[config.mk]
export PLATFORM = ihp-sg13g2
export DESIGN_NAME = qkv_sequencer
export DESIGN_NICKNAME = d
export VERILOG_FILES = /design/src/rtl/qkv_pkg.sv /design/src/rtl/qkv_mac_unit.sv /design/src/rtl/qkv_sequencer.sv
export SDC_FILE = /design/constraint.sdc
export NUM_CORES = 2
export LEC_CHECK = 0
export ABC_AREA = 0
export BUFFER_PORTS_ARGS = -buffer_cell sg13g2_buf_2
export CORE_ASPECT_RATIO = 1.4
export CORE_UTILIZATION = 40
export DETAILED_ROUTE_END_ITERATION = 10
export SLEW_MARGIN = 20
export SYNTH_ARGS = -nofsm -noshare
export SYNTH_HDL_FRONTEND = slang
export SYNTH_SLANG_ARGS = --single-unit
[constraint.sdc]
create_clock -name clk -period 22.5 [get_ports clk]
set_clock_uncertainty 0.2 [all_clocks]
set_input_delay 2.25 -clock clk [delete_from_list [all_inputs] [get_ports clk]]
set_output_delay 2.25 -clock clk [all_outputs]
set_load 0.005 [all_outputs]
[src/rtl/qkv_pkg.sv]
// Shared constants, FSM state type and saturation helper for the
// time-multiplexed Q/K/V projection sequencer.
package qkv_pkg;

    // Geometry of one projection job
    localparam int N_IN  = 16;   // input elements per vector
    localparam int N_OUT = 6;    // output elements per matrix
    localparam int N_MAT = 3;    // Q, K, V
    localparam int DW    = 16;   // element and weight width (signed)
    localparam int ACC_W = 40;   // accumulator width
    localparam int OUT_W = 32;   // saturated output width

    // Total number of weight fetches per job (3 * 6 * 16)
    localparam int N_WEIGHTS = N_MAT * N_OUT * N_IN;
    localparam logic [8:0] LAST_ADDR = 9'(N_WEIGHTS - 1);

    // Matrix indices as used in the weight address and overflow bits
    localparam logic [1:0] Q = 2'd0;
    localparam logic [1:0] K = 2'd1;
    localparam logic [1:0] V = 2'd2;

    // Last column / row indices of the address walk
    localparam logic [3:0] LAST_COL = 4'(N_IN - 1);
    localparam logic [2:0] LAST_ROW = 3'(N_OUT - 1);

    // Signed 32-bit limits expressed at accumulator width
    localparam logic signed [ACC_W-1:0] SAT_MAX = 40'sh00_7FFF_FFFF;
    localparam logic signed [ACC_W-1:0] SAT_MIN = 40'shFF_8000_0000;

    typedef enum logic [1:0] {
        S_IDLE  = 2'd0,
        S_RUN   = 2'd1,
        S_DRAIN = 2'd2,
        S_DONE  = 2'd3
    } state_t;

    typedef struct packed {
        logic [OUT_W-1:0] value;
        logic             ovf;
    } sat_t;

    // Clamp a 40-bit signed sum into the signed 32-bit range; ovf flags a clamp
    function automatic sat_t sat32(input logic signed [ACC_W-1:0] sum);
        sat_t r;
        if (sum > SAT_MAX) begin
            r.value = 32'h7FFF_FFFF;
            r.ovf   = 1'b1;
        end else if (sum < SAT_MIN) begin
            r.value = 32'h8000_0000;
            r.ovf   = 1'b1;
        end else begin
            r.value = sum[OUT_W-1:0];
            r.ovf   = 1'b0;
        end
        return r;
    endfunction

endpackage

[src/rtl/qkv_mac_unit.sv]
// Single 16x16 signed multiply-accumulate with saturation. Runs one cycle
// behind the weight address stream: the issue tags are registered so they
// line up with w_rdata returned by the synchronous weight memory.
module qkv_mac_unit
    import qkv_pkg::*;
(
    input  logic                  clk,
    input  logic                  rst,
    input  logic                  clear,
    input  logic                  issue,
    input  logic [1:0]            issue_mat,
    input  logic [2:0]            issue_row,
    input  logic [3:0]            issue_col,
    input  logic [N_IN*DW-1:0]    x_vec,
    input  logic [DW-1:0]         w_rdata,
    output logic                  wr_en,
    output logic [1:0]            wr_mat,
    output logic [2:0]            wr_row,
    output logic [OUT_W-1:0]      wr_data,
    output logic                  wr_ovf
);

    logic                    valid_d;
    logic [1:0]              mat_d;
    logic [2:0]              row_d;
    logic [3:0]              col_d;
    logic signed [ACC_W-1:0] acc;

    logic [DW-1:0]           x_el;
    logic signed [2*DW-1:0]  w_ext;
    logic signed [2*DW-1:0]  x_ext;
    logic signed [2*DW-1:0]  prod;
    logic signed [ACC_W-1:0] prod_ext;
    logic signed [ACC_W-1:0] sum;
    sat_t                    sat;

    // Register the issue tags so they align with the returned weight
    always_ff @(posedge clk or posedge rst) begin
        if (rst) begin
            valid_d <= 1'b0;
            mat_d   <= 2'd0;
            row_d   <= 3'd0;
            col_d   <= 4'd0;
        end else begin
            valid_d <= issue;
            mat_d   <= issue_mat;
            row_d   <= issue_row;
            col_d   <= issue_col;
        end
    end

    // Multiply, then load (first column) or accumulate, then saturate
    always_comb begin
        // Element col_d lives at bits [16*col_d +: 16]; {col_d, 4'b0} is 16*col_d
        x_el     = x_vec[{col_d, 4'b0000} +: DW];
        w_ext    = {{DW{w_rdata[DW-1]}}, w_rdata};
        x_ext    = {{DW{x_el[DW-1]}}, x_el};
        prod     = w_ext * x_ext;
        prod_ext = {{(ACC_W-2*DW){prod[2*DW-1]}}, prod};
        sum      = (col_d == 4'd0) ? prod_ext : (acc + prod_ext);
        sat      = sat32(sum);
    end

    // Accumulator: cleared at job start, updated on every returned weight
    always_ff @(posedge clk or posedge rst) begin
        if (rst) begin
            acc <= '0;
        end else if (clear) begin
            acc <= '0;
        end else if (valid_d) begin
            acc <= sum;
        end
    end

    // A result is complete on the last column of each row
    always_comb begin
        wr_en   = valid_d && (col_d == LAST_COL);
        wr_mat  = mat_d;
        wr_row  = row_d;
        wr_data = sat.value;
        wr_ovf  = sat.ovf;
    end

endmodule

[src/rtl/qkv_sequencer.sv]
// Time-multiplexed Q/K/V projection controller. Accepts one input vector,
// walks all 288 weights through a single MAC, and presents saturated
// Q/K/V vectors plus per-matrix overflow flags until the consumer takes them.
//
// Handshakes: a transfer happens on a rising edge where valid && ready are
// both high. in_ready is high only in IDLE (and never during reset);
// out_valid is high only in DONE and the results hold steady until
// out_ready is seen. in_valid outside IDLE is ignored, nothing is buffered.
module qkv_sequencer
    import qkv_pkg::*;
(
    input  logic                   clk,
    input  logic                   rst,
    input  logic                   in_valid,
    output logic                   in_ready,
    input  logic [N_IN*DW-1:0]     in_vector,
    output logic                   w_en,
    output logic [8:0]             w_addr,
    input  logic [DW-1:0]          w_rdata,
    output logic                   out_valid,
    input  logic                   out_ready,
    output logic [N_OUT*OUT_W-1:0] q_out,
    output logic [N_OUT*OUT_W-1:0] k_out,
    output logic [N_OUT*OUT_W-1:0] v_out,
    output logic [2:0]             overflow,
    output logic                   busy,
    output state_t                 fsm_state
);

    state_t state;
    state_t state_nx;

    logic accept;
    logic release_out;
    logic issue_last;

    logic [1:0]          mat_cnt;
    logic [2:0]          row_cnt;
    logic [3:0]          col_cnt;
    logic [N_IN*DW-1:0]  x_reg;

    logic                wr_en;
    logic [1:0]          wr_mat;
    logic [2:0]          wr_row;
    logic [OUT_W-1:0]    wr_data;
    logic                wr_ovf;
    logic [2:0]          ovf_set;

    logic [OUT_W-1:0]    res [N_MAT][N_OUT];

    // State register
    always_ff @(posedge clk or posedge rst) begin
        if (rst) begin
            state <= S_IDLE;
        end else begin
            state <= state_nx;
        end
    end

    // Next-state logic: fixed-length walk, then wait for the consumer
    always_comb begin
        state_nx = state;
        case (state)
            S_IDLE:  if (accept)      state_nx = S_RUN;
            S_RUN:   if (issue_last)  state_nx = S_DRAIN;
            S_DRAIN:                  state_nx = S_DONE;
            S_DONE:  if (release_out) state_nx = S_IDLE;
            default:                  state_nx = S_IDLE;
        endcase
    end

    // Output decode; in_ready is masked by rst so it reads low during reset
    always_comb begin
        in_ready    = (state == S_IDLE) && !rst;
        w_en        = (state == S_RUN);
        out_valid   = (state == S_DONE);
        busy        = (state != S_IDLE);
        accept      = in_valid && in_ready;
        release_out = out_valid && out_ready;
        issue_last  = w_en && (w_addr == LAST_ADDR);
        fsm_state   = state;
    end

    // Address walk: mat outer, row middle, col inner; w_addr holds outside RUN
    always_ff @(posedge clk or posedge rst) begin
        if (rst) begin
            w_addr  <= 9'd0;
            mat_cnt <= Q;
            row_cnt <= 3'd0;
            col_cnt <= 4'd0;
        end else if (accept) begin
            w_addr  <= 9'd0;
            mat_cnt <= Q;
            row_cnt <= 3'd0;
            col_cnt <= 4'd0;
        end else if (w_en && !issue_last) begin
            w_addr  <= w_addr + 9'd1;
            col_cnt <= col_cnt + 4'd1;
            if (col_cnt == LAST_COL) begin
                if (row_cnt == LAST_ROW) begin
                    row_cnt <= 3'd0;
                    mat_cnt <= mat_cnt + 2'd1;
                end else begin
                    row_cnt <= row_cnt + 3'd1;
                end
            end
        end
    end

    // Input latch: the vector is captured once at accept and held for the job
    always_ff @(posedge clk or posedge rst) begin
        if (rst) begin
            x_reg <= '0;
        end else if (accept) begin
            x_reg <= in_vector;
        end
    end

    qkv_mac_unit u_mac (
        .clk       (clk),
        .rst       (rst),
        .clear     (accept),
        .issue     (w_en),
        .issue_mat (mat_cnt),
        .issue_row (row_cnt),
        .issue_col (col_cnt),
        .x_vec     (x_reg),
        .w_rdata   (w_rdata),
        .wr_en     (wr_en),
        .wr_mat    (wr_mat),
        .wr_row    (wr_row),
        .wr_data   (wr_data),
        .wr_ovf    (wr_ovf)
    );

    // One-hot overflow contribution of the row being written
    always_comb begin
        ovf_set = '0;
        if (wr_en && wr_ovf) begin
            ovf_set = 3'b001 << wr_mat;
        end
    end

    // Sticky per-job overflow flags, cleared when a new vector is accepted
    always_ff @(posedge clk or posedge rst) begin
        if (rst) begin
            overflow <= 3'b000;
        end else if (accept) begin
            overflow <= 3'b000;
        end else begin
            overflow <= overflow | ovf_set;
        end
    end

    // Result registers: each element is written once, on its last column
    always_ff @(posedge clk or posedge rst) begin
        if (rst) begin
            for (int m = 0; m < N_MAT; m++) begin
                for (int j = 0; j < N_OUT; j++) begin
                    res[m][j] <= '0;
                end
            end
        end else if (wr_en) begin
            res[wr_mat][wr_row] <= wr_data;
        end
    end

    // Pack result registers onto the flat output buses
    always_comb begin
        q_out = '0;
        k_out = '0;
        v_out = '0;
        for (int j = 0; j < N_OUT; j++) begin
            q_out[j*OUT_W +: OUT_W] = res[Q][j];
            k_out[j*OUT_W +: OUT_W] = res[K][j];
            v_out[j*OUT_W +: OUT_W] = res[V][j];
        end
    end

endmodule

* Word level (Yosys, flattened, before mapping)
Cells that the tools add are included.
** Storage, ports and cells
- Logic and storage cells :: 106
- Register bits :: 905
** Cells by class
- Muxes and demuxes :: 28
- Reduce and logical (&&, ||, !) cells :: 21
- Shift-type cells :: 2
- Bitwise operators :: 3
- $mul :: 1
- Eq/ne operators :: 10
- $lt $le $gt $ge :: 6
- Add/sub/neg operators :: 5
** Operators by type and width (count)
- $bwmux 576 :: 1
- $demux 192 s2 :: 1
- $shiftx 256x9->16 :: 1
- $mux 192 :: 1
- $mux 40 :: 3
- $demux 32 s3 :: 1
- $mux 33 :: 2
- $add 40x32->40 :: 1
- $gt 40x32->1 const B :: 1
- $lt 40x32->1 const B :: 1
- $mul 16x16->32 :: 1
- $mux 32 :: 1
- $mux 3 :: 6
- $mux 9 :: 2
- $mux 2 :: 7
- $reduce_bool 2->1 :: 5
- $add 9x1->9 const B :: 1
- $eq 9x9->1 const B :: 1
- $logic_and 1x1->1 :: 9
- $eq 4x4->1 const B :: 2
- $mux 4 :: 2
- $pmux 2 s4 :: 1
- $reduce_and 3->1 :: 2
- $add 4x1->4 const B :: 1
- other kinds (19) :: 22

* Depth between registers and ports, before layout
- Word-level depth :: 11
- Depth in mapped cells :: 59
- Mapped depth without buffers :: 38

* Hierarchy
From an unflattened synthesis, not the netlist that was laid out.
** Second synthesis, totals
- Cell total of the unflattened synthesis :: 6129
- Area total of the unflattened synthesis :: 106299.2 µm²
** Modules (own cells, without submodules)
- qkv_sequencer :: cells each 2001, instances 1, area an instance 61364.8 µm²
- qkv_mac_unit :: cells each 4128, instances 1, area an instance 44934.4 µm²

* Worst setup path after synthesis
Ideal clock, no wire load.
- Kind :: input to register
- Start :: input w_rdata[6]
- End :: register res, in the netlist k_out[107]
- Cell stages on the path :: 51
- Path slack :: 14.341 ns
- Data required time :: 22.178 ns
- Arrival time :: 7.837 ns
- Path through :: buf_1 > and2_1 > buf_1 > buf_1 > a22oi_1 > buf_1 > xor2_1 > xnor2_1 > o21ai_1 > or4_1 > buf_2 > a21o_1 > and4_1 > buf_2 > or3_1 > buf_1 > nand4_1 > nand4_1 > (+15 left out) > o21ai_1 > nand3_1 > a22oi_1 > o21ai_1 > buf_4 > a21o_2 > nand2_2 > o21ai_1 > xor2_1 > nand3_1 > a22oi_1 > a21o_2 > buf_8 > buf_16 > a21o_2 > buf_8 > buf_8 > mux2_1
** Between the ends
- Longest elaborated chain between the ends :: 7
- Elaborated cells between the ends (all ways) :: 8
** RTL lines
- from (decl) :: RTL line qkv_sequencer.sv:19 : input logic [DW-1:0] w_rdata,
- $mul 16x16->32 (*) :: RTL line qkv_mac_unit.sv:58 : prod = w_ext * x_ext;
- $add 40x32->40 :: RTL line qkv_mac_unit.sv:60 : sum = (col_d == 4'd0) ? prod_ext : (acc + prod_ext);
- $mux 40 (*) :: RTL line qkv_mac_unit.sv:60
- $lt 40x32->1 :: RTL line qkv_pkg.sv:48 : end else if (sum < SAT_MIN) begin
- $mux 33 :: RTL line qkv_pkg.sv:48
- $mux 33 (*) :: RTL line qkv_pkg.sv:45 : if (sum > SAT_MAX) begin
- $bwmux 576 (*) :: RTL line qkv_sequencer.sv:164 : res[wr_mat][wr_row] <= wr_data;
- to (signal, indexed assignment) :: RTL line qkv_sequencer.sv:164
- to (decl) :: RTL line qkv_sequencer.sv:49 : logic [OUT_W-1:0] res [N_MAT][N_OUT];
Mark *: on every way between the ends. The rest lies on a longest branch, timed or not.
A chain may end at the register's enable or synchronous reset.

* Worst setup path in the final report
- Start :: register u_mac.col_d[1]
- End :: register res, in the netlist q_out[183]
** Between the ends
- Longest elaborated chain between the ends :: 8
- Elaborated cells between the ends (all ways) :: 12
** RTL lines
- from (decl) :: RTL line qkv_mac_unit.sv:26 : logic [3:0] col_d;
- from (signal assigned) :: RTL line qkv_mac_unit.sv:48 : col_d <= issue_col;
- $shiftx 256x9->16 :: RTL line qkv_mac_unit.sv:55 : x_el = x_vec[{col_d, 4'b0000} +: DW];
- $mul 16x16->32 :: RTL line qkv_mac_unit.sv:58
- $add 40x32->40 :: RTL line qkv_mac_unit.sv:60
- $mux 40 :: RTL line qkv_mac_unit.sv:60
- $lt 40x32->1 :: RTL line qkv_pkg.sv:48
- $mux 33 :: RTL line qkv_pkg.sv:48
- $mux 33 :: RTL line qkv_pkg.sv:45
- $bwmux 576 :: RTL line qkv_sequencer.sv:164
Parallel ways exist; a longest one is shown, timed or not.

==> impl_metrics.json <==
{
  "syn_avg_cell_area_um2": 16.3,
  "clk_path_buf_depth": 4,
  "antenna_found_initial": 2,
  "wl_per_cell_um": 41.2,
  "drive_gt1_share_pct": 15.0,
  "crit_path_frequent_cell": "buf_1",
  "ys_ff_latch": 905,
  "place_hpwl_mm": 252,
  "finalMaxSlewViolations": 0,
  "ys_types": 42,
  "end_kind": "flip-flop",
  "n_antenna_cell": 0,
  "dieArea_um2": 303000,
  "drc_errors": 0,
  "status": "complete, but fails checks",
  "fmax_ghz": 0.0886,
  "taps": 0,
  "grt_pass1_wl_mm": 425,
  "area_growth_syn_to_layout_pct": 11.0,
  "crit_required_ns": 22.60,
  "relSlewSlack_pct": 43.0,
  "start_util_pct": 40.4,
  "dr.pass1.iters": 5,
  "finalNetCount": 7647,
  "post-cts-setup-buffers": 0,
  "r2r-start": "u_mac.col_d[1]",
  "metal4_length_mm": 27.3,
  "ant_nets": 0,
  "min_period_ns": 11.28,
  "violations": "fanout limit",
  "clk_latency_ns": 0.43,
  "hp-class": "flip-flop to flip-flop",
  "cts_max_level": 5,
  "critPathLaunch": "u_mac.col_d[1]",
  "cts_buffers": 163,
  "wl_mm": 304,
  "grt_util_all_layers_pct": 12.5,
  "drt_iter0_drc": 4478,
  "setup_tns_ns": 0,
  "fin_crit_sh_pct": 50.1,
  "ctsHoldBuffers": 0,
  "cts-root-buf": "buf_16",
  "grt_max_degree": 17,
  "tightestPinTransition_ns": 1.43,
  "ys.flop_type": "dfrbpq_1",
  "num_vias": 52200,
  "hold_start": "mat_cnt[1]",
  "critPathBufInv": 20,
  "wl_metal3_mm": 137,
  "largest_register_ffs": 256,
  "grt_remaining_overflow": 0,
  "crit_type": "flip-flop to flip-flop",
  "setup_viol": 0,
  "drv_fanout": 1,
  "startpoint_type": "flip-flop",
  "max_cap_viol_count": 0,
  "cts_tree": "done",
  "io_buffers": 869,
  "path_clk_slew_ns": 0.02,
  "grt_pass1_vias": 50100,
  "fillCellCount": 15300,
  "syn-cell-area_um2": 106000,
  "synth_nets": 6775,
  "synth_top_cell_area_share_pct": 41.8,
  "clock-sinks": 905,
  "vias_per_cell": 7.07,
  "ys_seq_area_share_pct": 41.8,
  "synth_top_area_cell": "dfrbpq_1",
  "yosysWarnings": 1,
  "hold_viol_final": 0,
  "cts.repair.resized": 0,
  "slowest_delay_ns": 0.63,
  "top_layer": "Metal5",
  "gp_congestion": 0.720,
  "crit_fanout": 8,
  "crit_family": "buffers and inverters",
  "ys_top_cells_by_area": "dfrbpq_1 (42%), mux2_1 (11%), xnor2_1 (5.9%), o21ai_1 (5.4%), nand2_1 (5.1%)",
  "io_pins": 870,
  "num_rows": 160,
  "wl_metal2_mm": 139,
  "die_x_um": 470,
  "syn_inst": 6499,
  "hold_slack_ns": 0.0188,
  "core_um2": 263000,
  "slowest_stage": "a221oi_1",
  "rsz0062_at_grt": "false",
  "arrival_ns": 11.38,
  "die_h_um": 644
}
[metal layers]
layer	track usage (%)	up-vias
Metal2	28.5	25000
Metal5	0.0201	-
Metal3	20.0	2414
Metal4	2.26	133
Metal1	-	24700
[cells in the mapped netlist (83+ instances only)]
library cell  instances
a21o_1              133
a21oi_1             256
a221oi_1             83
a22oi_1             222
and2_1               91
buf_1               464
buf_2               118
buf_8                97
dfrbpq_1            905
inv_1               105
mux2_1              643
nand2_1             745
nand2b_1            117
nand3_1             184
nand4_1             102
nor2_1              475
o21ai_1             627
xnor2_1             430
xor2_1              163
[worst paths after layout]
path,end,slack [ns],depth (start not counted)
max,q_out[183],11.22,53
min,u_mac.wr_mat[1],0.02,0
max reg2reg,q_out[183],11.22,53
min reg2reg,u_mac.wr_mat[1],0.02,0
max in group asynchronous,v_out[178],17.77,10
min in group asynchronous,k_out[48],2.23,3
[layout make-up]
type                            count  area [um2]  share of cell area (%)
Clock buffer                      178        8070                    6.86
Sequential cell                   905       44300                    37.7
Inverter                          107         586                   0.498
Timing Repair Buffer             1480       12300                    10.5
Multi-Input combinational cell   4714       52300                    44.5
Clock inverter                      1        7.26                 0.00617
[placed cells by master, fill, tap and decap left out, types with 105 or more instances in the layout]
cell,Yosys,routed
buf_2,118,869
a21oi_1,256,256
xnor2_1,430,430
nor2_1,475,475
mux2_1,643,643
o21ai_1,627,627
nand2b_1,117,117
nand3_1,184,184
dfrbpq_1,905,905
xor2_1,163,163
buf_16,22,178
buf_1,464,611
a21o_1,133,133
nand2_1,745,745
a22oi_1,222,222
inv_1,105,105
[metrics by stage]
stage / utilization (%) / worst slack, ns / cell area, um2 / std cells
after floorplan: - / 4.69 / 106000 / 6499
after global placement: 41.7 / 11.02 / 110000 / 7206
after detailed placement: 41.7 / 11.02 / 110000 / 7206
after CTS: 44.8 / 11.16 / 118000 / 7385
after global routing: 44.8 / 10.18 / 118000 / 7385
final: 44.8 / 11.22 / 118000 / 7385
[cell families (layout without fill, tap and decap cells)]
group,count (synthesis),after routing,synth area share (%)
AO/OA/AOI/OAI,1344,1344,12.9
XOR/XNOR,593,593,8.12
buffers and inverters,880,1766,8.82
flip-flops,905,905,41.8
multiplexers,652,652,11.3
AND/OR/NAND/NOR,2125,2125,17.1
Power is not shown: default switching activity piles up to over one toggle a cycle in this logic, so the estimate is an artifact.
